**src/rtl/dm_access_arbiter_pkg.sv**
```systemverilog
// Shared state encoding, access-size opcodes and alignment rule for the
// data-memory access arbiter.
package dm_arb_pkg;

  typedef enum logic [2:0] {
    S_IDLE,
    S_ISSUE,
    S_WAIT,
    S_REJECT,
    S_DONE
  } arb_state_t;

  localparam logic [2:0] DOPC_WORD = 3'b000;
  localparam logic [2:0] DOPC_HALF = 3'b001;
  localparam logic [2:0] DOPC_BYTE = 3'b010;

  // Reserved opcodes report as misaligned so they are rejected like bad addresses.
  function automatic logic is_aligned(input logic [2:0] dopc, input logic [1:0] addr_lo);
    logic ok;
    case (dopc)
      DOPC_WORD: ok = (addr_lo == 2'b00);
      DOPC_HALF: ok = ~addr_lo[0];
      DOPC_BYTE: ok = 1'b1;
      default:   ok = 1'b0;
    endcase
    return ok;
  endfunction

endpackage

```
**src/rtl/dm_access_arbiter_if.sv**
```systemverilog
// Requester and data-memory signal bundle for the access arbiter; the slave
// modport is the arbiter's view, the master modport the requesters' and memory's.
interface dm_access_arbiter_if #(
  parameter int NREQ = 4,
  parameter int AW   = 14,
  parameter int DW   = 32
);

  logic [NREQ-1:0]    req_i_arb;
  logic [NREQ-1:0]    we_i_arb;
  logic [NREQ*AW-1:0] addr_i_arb;
  logic [NREQ*DW-1:0] wdata_i_arb;
  logic [NREQ*3-1:0]  dopc_i_arb;
  logic [NREQ-1:0]    ack_o_arb;
  logic               err_o_arb;
  logic [DW-1:0]      rdata_o_arb;
  logic               dm_en_o_arb;
  logic               dm_wen_o_arb;
  logic [AW-1:0]      dm_addr_o_arb;
  logic [DW-1:0]      dm_wdata_o_arb;
  logic [2:0]         dm_dopc_o_arb;
  logic [DW-1:0]      dm_rdata_i_arb;
  logic               busy_o_arb;

  modport slave (
    input  req_i_arb, we_i_arb, addr_i_arb, wdata_i_arb, dopc_i_arb, dm_rdata_i_arb,
    output ack_o_arb, err_o_arb, rdata_o_arb, dm_en_o_arb, dm_wen_o_arb,
           dm_addr_o_arb, dm_wdata_o_arb, dm_dopc_o_arb, busy_o_arb
  );

  modport master (
    output req_i_arb, we_i_arb, addr_i_arb, wdata_i_arb, dopc_i_arb, dm_rdata_i_arb,
    input  ack_o_arb, err_o_arb, rdata_o_arb, dm_en_o_arb, dm_wen_o_arb,
           dm_addr_o_arb, dm_wdata_o_arb, dm_dopc_o_arb, busy_o_arb
  );

endinterface

```
**src/rtl/dm_access_arbiter_rr_pick.sv**
```systemverilog
// Combinational round-robin picker: first set request after ptr, modulo NREQ.
module rr_pick #(
  parameter int NREQ = 4,
  parameter int GW   = (NREQ > 1) ? $clog2(NREQ) : 1
) (
  input  logic [NREQ-1:0] req,
  input  logic [GW-1:0]   ptr,
  output logic [GW-1:0]   grant,
  output logic            valid
);

  // Scan from the farthest candidate inward so the nearest one after ptr wins.
  always_comb begin
    grant = '0;
    valid = 1'b0;
    for (int i = NREQ; i >= 1; i--) begin
      if (req[GW'((int'(ptr) + i) % NREQ)]) begin
        grant = GW'((int'(ptr) + i) % NREQ);
        valid = 1'b1;
      end
    end
  end

endmodule

```
**src/rtl/dm_access_arbiter.sv**
```systemverilog
// Round-robin arbiter sharing the single data-memory port among NREQ requesters,
// sequencing one access at a time and rejecting misaligned ones.
module dm_access_arbiter #(
  parameter int NREQ   = 4,
  parameter int AW     = 14,
  parameter int DW     = 32,
  parameter int RD_LAT = 1
) (
  input logic               clk,
  input logic               rst,
  dm_access_arbiter_if.slave bus
);

  import dm_arb_pkg::*;

  localparam int GW = (NREQ > 1) ? $clog2(NREQ) : 1;
  localparam int CW = $clog2(RD_LAT + 1);

  arb_state_t      state;
  logic [GW-1:0]   ptr;
  logic [GW-1:0]   gnt;
  logic [GW-1:0]   pick_g;
  logic            pick_valid;
  logic            lat_we;
  logic [CW-1:0]   cnt;

  logic [NREQ-1:0] ack_q;
  logic            err_q;
  logic [DW-1:0]   rdata_q;
  logic            en_q;
  logic            wen_q;
  logic [AW-1:0]   addr_q;
  logic [DW-1:0]   wdata_q;
  logic [2:0]      dopc_q;

  logic            sel_we;
  logic [AW-1:0]   sel_addr;
  logic [DW-1:0]   sel_wdata;
  logic [2:0]      sel_dopc;
  logic [NREQ-1:0] gnt_onehot;

  rr_pick #(.NREQ(NREQ), .GW(GW)) u_pick (
    .req   (bus.req_i_arb),
    .ptr   (ptr),
    .grant (pick_g),
    .valid (pick_valid)
  );

  assign sel_we     = bus.we_i_arb[pick_g];
  assign sel_addr   = bus.addr_i_arb[int'(pick_g) * AW +: AW];
  assign sel_wdata  = bus.wdata_i_arb[int'(pick_g) * DW +: DW];
  assign sel_dopc   = bus.dopc_i_arb[int'(pick_g) * 3 +: 3];
  assign gnt_onehot = {{(NREQ-1){1'b0}}, 1'b1} << gnt;

  // Strobes and ack are pulses: cleared every cycle unless the transition sets them.
  always_ff @(posedge clk or negedge rst) begin
    if (!rst) begin
      state   <= S_IDLE;
      ptr     <= GW'(NREQ - 1);
      gnt     <= '0;
      lat_we  <= 1'b0;
      cnt     <= '0;
      ack_q   <= '0;
      err_q   <= 1'b0;
      rdata_q <= '0;
      en_q    <= 1'b0;
      wen_q   <= 1'b0;
      addr_q  <= '0;
      wdata_q <= '0;
      dopc_q  <= '0;
    end else begin
      ack_q <= '0;
      err_q <= 1'b0;
      en_q  <= 1'b0;
      wen_q <= 1'b0;
      case (state)
        S_IDLE: begin
          if (pick_valid) begin
            gnt    <= pick_g;
            lat_we <= sel_we;
            if (is_aligned(sel_dopc, sel_addr[1:0])) begin
              state   <= S_ISSUE;
              en_q    <= 1'b1;
              wen_q   <= sel_we;
              addr_q  <= sel_addr;
              wdata_q <= sel_wdata;
              dopc_q  <= sel_dopc;
            end else begin
              state <= S_REJECT;
            end
          end
        end
        S_ISSUE: begin
          if (lat_we) begin
            state <= S_DONE;
            ack_q <= gnt_onehot;
          end else begin
            state <= S_WAIT;
            cnt   <= CW'(RD_LAT);
          end
        end
        S_WAIT: begin
          if (cnt == CW'(1)) begin
            rdata_q <= bus.dm_rdata_i_arb;
            state   <= S_DONE;
            ack_q   <= gnt_onehot;
          end else begin
            cnt <= cnt - 1'b1;
          end
        end
        S_REJECT: begin
          state <= S_DONE;
          ack_q <= gnt_onehot;
          err_q <= 1'b1;
        end
        S_DONE: begin
          ptr   <= gnt;
          state <= S_IDLE;
        end
        default: state <= S_IDLE;
      endcase
    end
  end

  assign bus.ack_o_arb      = ack_q;
  assign bus.err_o_arb      = err_q;
  assign bus.rdata_o_arb    = rdata_q;
  assign bus.dm_en_o_arb    = en_q;
  assign bus.dm_wen_o_arb   = wen_q;
  assign bus.dm_addr_o_arb  = addr_q;
  assign bus.dm_wdata_o_arb = wdata_q;
  assign bus.dm_dopc_o_arb  = dopc_q;
  assign bus.busy_o_arb     = (state != S_IDLE);

endmodule

```
**src/flat_wrapper.sv**
```systemverilog
// flat-port wrapper written by rule: the top's interface ports become plain ports
module dm_access_arbiter_flat import dm_arb_pkg::*;
#(
  parameter int NREQ   = 4,
  parameter int AW     = 14,
  parameter int DW     = 32,
  parameter int RD_LAT = 1
)
  (clk, rst, bus_req_i_arb, bus_we_i_arb, bus_addr_i_arb, bus_wdata_i_arb, bus_dopc_i_arb, bus_dm_rdata_i_arb, bus_ack_o_arb, bus_err_o_arb, bus_rdata_o_arb, bus_dm_en_o_arb, bus_dm_wen_o_arb, bus_dm_addr_o_arb, bus_dm_wdata_o_arb, bus_dm_dopc_o_arb, bus_busy_o_arb);
  dm_access_arbiter_if #(.NREQ(NREQ), .AW(AW), .DW(DW)) bus_i ();
  input logic clk;
  input logic rst;
  input wire logic [$bits(bus_i.req_i_arb)-1:0] bus_req_i_arb;
  input wire logic [$bits(bus_i.we_i_arb)-1:0] bus_we_i_arb;
  input wire logic [$bits(bus_i.addr_i_arb)-1:0] bus_addr_i_arb;
  input wire logic [$bits(bus_i.wdata_i_arb)-1:0] bus_wdata_i_arb;
  input wire logic [$bits(bus_i.dopc_i_arb)-1:0] bus_dopc_i_arb;
  input wire logic [$bits(bus_i.dm_rdata_i_arb)-1:0] bus_dm_rdata_i_arb;
  output wire logic [$bits(bus_i.ack_o_arb)-1:0] bus_ack_o_arb;
  output wire logic [$bits(bus_i.err_o_arb)-1:0] bus_err_o_arb;
  output wire logic [$bits(bus_i.rdata_o_arb)-1:0] bus_rdata_o_arb;
  output wire logic [$bits(bus_i.dm_en_o_arb)-1:0] bus_dm_en_o_arb;
  output wire logic [$bits(bus_i.dm_wen_o_arb)-1:0] bus_dm_wen_o_arb;
  output wire logic [$bits(bus_i.dm_addr_o_arb)-1:0] bus_dm_addr_o_arb;
  output wire logic [$bits(bus_i.dm_wdata_o_arb)-1:0] bus_dm_wdata_o_arb;
  output wire logic [$bits(bus_i.dm_dopc_o_arb)-1:0] bus_dm_dopc_o_arb;
  output wire logic [$bits(bus_i.busy_o_arb)-1:0] bus_busy_o_arb;
  assign bus_i.req_i_arb = bus_req_i_arb;
  assign bus_i.we_i_arb = bus_we_i_arb;
  assign bus_i.addr_i_arb = bus_addr_i_arb;
  assign bus_i.wdata_i_arb = bus_wdata_i_arb;
  assign bus_i.dopc_i_arb = bus_dopc_i_arb;
  assign bus_i.dm_rdata_i_arb = bus_dm_rdata_i_arb;
  assign bus_ack_o_arb = bus_i.ack_o_arb;
  assign bus_err_o_arb = bus_i.err_o_arb;
  assign bus_rdata_o_arb = bus_i.rdata_o_arb;
  assign bus_dm_en_o_arb = bus_i.dm_en_o_arb;
  assign bus_dm_wen_o_arb = bus_i.dm_wen_o_arb;
  assign bus_dm_addr_o_arb = bus_i.dm_addr_o_arb;
  assign bus_dm_wdata_o_arb = bus_i.dm_wdata_o_arb;
  assign bus_dm_dopc_o_arb = bus_i.dm_dopc_o_arb;
  assign bus_busy_o_arb = bus_i.busy_o_arb;
  dm_access_arbiter #(.NREQ(NREQ), .AW(AW), .DW(DW), .RD_LAT(RD_LAT)) u_core (.clk(clk), .rst(rst), .bus(bus_i));
endmodule
```
**config.mk**
```make
export PLATFORM = asap7
export DESIGN_NAME = dm_access_arbiter_flat
export DESIGN_NICKNAME = d
export VERILOG_FILES = /design/src/rtl/dm_access_arbiter_pkg.sv /design/src/rtl/dm_access_arbiter_if.sv /design/src/rtl/dm_access_arbiter_rr_pick.sv /design/src/rtl/dm_access_arbiter.sv /design/src/flat_wrapper.sv
export SDC_FILE = /design/constraint.sdc
export NUM_CORES = 1
export LEC_CHECK = 0
export ABC_AREA = 1
export BUFFER_PORTS_ARGS = -buffer_cell BUFx2_ASAP7_75t_R
export CORE_ASPECT_RATIO = 0.7
export CORE_MARGIN = 1.2
export CORE_UTILIZATION = 40
export CORNER = TC
export CTS_CLUSTER_DIAMETER = 5
export DETAILED_ROUTE_END_ITERATION = 10
export GPL_TIMING_DRIVEN = 0
export PLACE_DENSITY = 0.75
export SLEW_MARGIN = 20
export SYNTH_ARGS = -nofsm -noshare
export SYNTH_HDL_FRONTEND = slang
export SYNTH_HIERARCHICAL = 1
export SYNTH_MINIMUM_KEEP_SIZE = 0
export SYNTH_SLANG_ARGS = --single-unit
```
**constraint.sdc**
```tcl
# times in ps, capacitances in fF
create_clock -name clk -period 1120 [get_ports clk]
set_input_delay 56 -clock clk [delete_from_list [all_inputs] [get_ports clk]]
set_output_delay 56 -clock clk [all_outputs]
set_load 5 [all_outputs]
```
==> summary.md <==
| Metric | Value |
|---|---|
| Total gr overflow | 0 |
| CP Cell Sequence | INVx1 > BUFx6f > XOR2x1 > OAI21x1 > NAND2x1 > NAND2x1 > AOI21x1 > NOR2x1 > BUFx6f > INVx4 > BUFx6f > BUFx6f > NOR2x1 > OAI22x1 > AOI21x1 > OAI21x1 > BUFx3 > OAI21x1 > NAND2x2 |
| Filler cells | ~1400 |
| Clock Latency Late Sink | 67 ps |
| CP required | around 1200 ps |
| GRT Overall Usage | 10.8% |
| Max Fclk | roughly 2.0 GHz |
| DPL Wire Length | between 2000 and 3000 µm |
| Post-synthesis register bit count | 97 |
| Crit-path max FO | 10 |
| # setup viols final | 0 |
| Postcts setup bufs | 0 |
| Synth top area share | around a third |
| Compound-gate portion of the synthesized area | approximately 30% |
| Syn_area_per_cell | about 0.13 µm² |
| Final Hold Fails | 0 |
| Die Y | 16.0 µm |
| Number of hold buffers added after cts | 1 |
| Die ar. | about 350 µm² |
| Drt via density | 6.76 |
| Core area | around 260 µm² |
| Synthesized area | about 100 µm² |
| 1st-iter DRT viols | approximately 150 |
| Async set-reset flop share out of synthesis | 100% |
| Synth unique cells | 30 |
| Leading area contributor after synthesis | DFFASRHQNx1 |
| Minimum clock period | 498 ps |
| Antenna violation net count after detailed routing | 0 |
| Cts repair resizes | 0 |
| Largest net degree at the start of global routing | 46 |
| Antenna cell count | 0 |
| Tcrit/Tclk final | ~44% |
| Clock Tree Buf Depth | 2 |
| Mapped Cells | roughly 800 |
| DIE WIDTH | 21.8 µm |
| Ys flop type | DFFASRHQNx1 |
| Initial core utilization | approximately 41% |
| Vias in the first global route | a little under 9000 |
| Total CTS buffers | 9 |
| Setup TNS | 0 ps |
| Sequential area share after synthesis | between 30% and 40% |
| # nets final | between 1000 and 1500 |
| Slew @ Worst Pin | slightly below 90 ps |
| Largest family of logic cells by synthesized area | compound AO/OA/AOI/OAI gates |
| Clock Sink Count | between 90 and 100 |
| Clock Tree Root | BUFx4 |
| Setup crit end kind | flop |
| Total Wirelength | approximately 3100 µm |
| Wire length on M2 | about 1200 µm |
| Critical path type | flop to flop |
| Area Growth Syn to Fin | 32.1% |
| Max incr delay on CP | just under 60 ps |
| Iteration count of the initial detailed-routing pass | 4 |
| Arr. time, crit path | 548 ps |
| Routed wl M4 | approximately 340 µm |
| Post-synthesis simple-gate area fraction | ~25% |
| Via count | between 9000 and 10000 |
| Rows | between 40 and 50 |
| Most frequent cells in the layout | BUFx2, AO21x1, INVx1 |
| Crit path top cell by count | BUFx6f |
| GPL Wtd Cong | roughly 0.58 |
| Final Max Tran Viols | 0 |
| Routed WL per cell | approximately 2.3 µm |
| DRC Markers | 0 |
| RSZ-0062 raised after global routing | false |
| Max-cap violations | 0 |
| M3 WL | ~1300 µm |
| Slew HR | 72.8% |
| Outcome | finished clean |
| Syn. warnings | 34 |
| Area contributors post-synth | DFFASRHQNx1, AO21x1, OA21x2 |
| CP startpoint kind | flop |
| Adder-cell area share of the yosys netlist | 0% |
| Share of cells above drive strength 1 | between 40 and 50% |
| XOR/XNOR Fraction of Synth Area | less than 1% |
| H-tree levels | 3 |
| CTS tree | done |
| Post-Route Skew | 4.62 ps |
| Worst path slowest cell | DFFASRHQNx1 |
| Leading cell type in the layout, fill and taps excluded | BUFx2 |
| IO Count | 327 |
| Clock transition at path regs | roughly 29 ps |
| Hold WC Path Type | primary input to flop |
| # port buffers | between 300 and 400 |
| Global-route wire length before repair | 4710 µm |
per-layer routing:
| layer | track usage (%) | up-vias |
|---|---|---|
| M1 | - | 3455 |
| M2 | 25.4 | 4798 |
| M3 | 18.9 | 682 |
| M4 | 3.91 | 237 |
| M5 | 5.28 | 2 |
| M6 | 0 | 0 |
| M7 | 0 | - |
synthesized netlist by cell type (2+ instances only):
cell type	instances
INVx4	3
BUFx6f	6
NAND3x1	37
OA21x2	90
AND2x2	55
NAND3x2	10
AOI21x1	12
INVx1	104
BUFx12f	2
OAI21x1	66
DFFASRHQNx1	97
NOR2x1	32
BUFx2	50
OAI22x1	5
NAND2x1	51
NOR2x2	2
OR3x1	2
AND3x1	40
AO21x1	128
BUFx3	7
NAND2x2	10
worst max-delay path: cells and delay by family, from the launching register on:
| family | cells | cell delay (ps) |
|---|---|---|
| compound gates | 6 | 134 |
| xor+xnor | 1 | 35 |
| buf+inv | 7 | 165 |
| flops | 1 | 59 |
| simple gates | 5 | 78 |
logic make-up (layout without fill, tap and decap cells):
group,Yosys count,in the layout
AOI/OAI and AO/OA,304,304
xor gates and xnor gates,2,2
buffers and inverters,173,519
DFF,97,97
other,1,97
and+or+nand+nor,241,241
area by class of cell:
| cell class | count | area [µm²] | share of cell area [%] |
|---|---|---|---|
| Buffer | 66 | 5.76 | 4.15 |
| Clock inverter | 3 | 0.277 | 0.200 |
| Clock buffer | 13 | 1.52 | 1.09 |
| Multi-Input combinational cell | 547 | 57.6 | 41.5 |
| Timing Repair Buffer | 330 | 24.8 | 17.9 |
| Inverter | 107 | 4.81 | 3.47 |
| Sequential cell | 97 | 36.8 | 26.5 |
| Tap cell | 98 | 2.86 | 2.06 |
| Tie cell | 97 | 4.24 | 3.06 |
state kept, by name (all words and copies together), names as in the netlist:
name	flops
u_core/bus.ack_o_arb	4
u_core/bus.dm_addr_o_arb	14
u_core/bus.dm_dopc_o_arb	3
u_core/bus.dm_en_o_arb	1
u_core/bus.dm_wdata_o_arb	32
u_core/bus.dm_wen_o_arb	1
u_core/bus.err_o_arb	1
u_core/bus.rdata_o_arb	32
u_core/cnt	1
u_core/gnt	2
u_core/lat_we	1
u_core/ptr	2
u_core/state	3
worst paths after layout:
kind / startpoint / end / slack (ps) / depth (start not counted)
worst max-delay path: u_core/ptr[0] / u_core/bus.dm_addr_o_arb[8] / 622 / 19
min in group asynchronous: rst / u_core/bus.dm_wdata_o_arb[21] / 21 / 3
worst max register to register: u_core/ptr[0] / u_core/bus.dm_addr_o_arb[8] / 622 / 19
worst min register to register: u_core/lat_we / u_core/lat_we / 61 / 1
worst min-delay path: bus_dm_rdata_i_arb[31] / u_core/bus.rdata_o_arb[31] / 17 / 3
max in group asynchronous: rst / u_core/ptr[0] / 990 / 4
through the flow:
stage	hold slack, ps	util, %	setup WS (ps)	std cells	cell area (µm²)
floorplan	29.3	-	670	914	109
global placement	60.7	53.2	626	1338	136
detailed placement	62.6	53.6	622	1340	137
CTS	1.62	54.3	619	1357	139
global route	11.6	54.4	597	1358	139
finish	17.3	54.4	622	1358	139
Power is not shown: default switching activity piles up to over one toggle a cycle in this logic, so the estimate is an artifact.
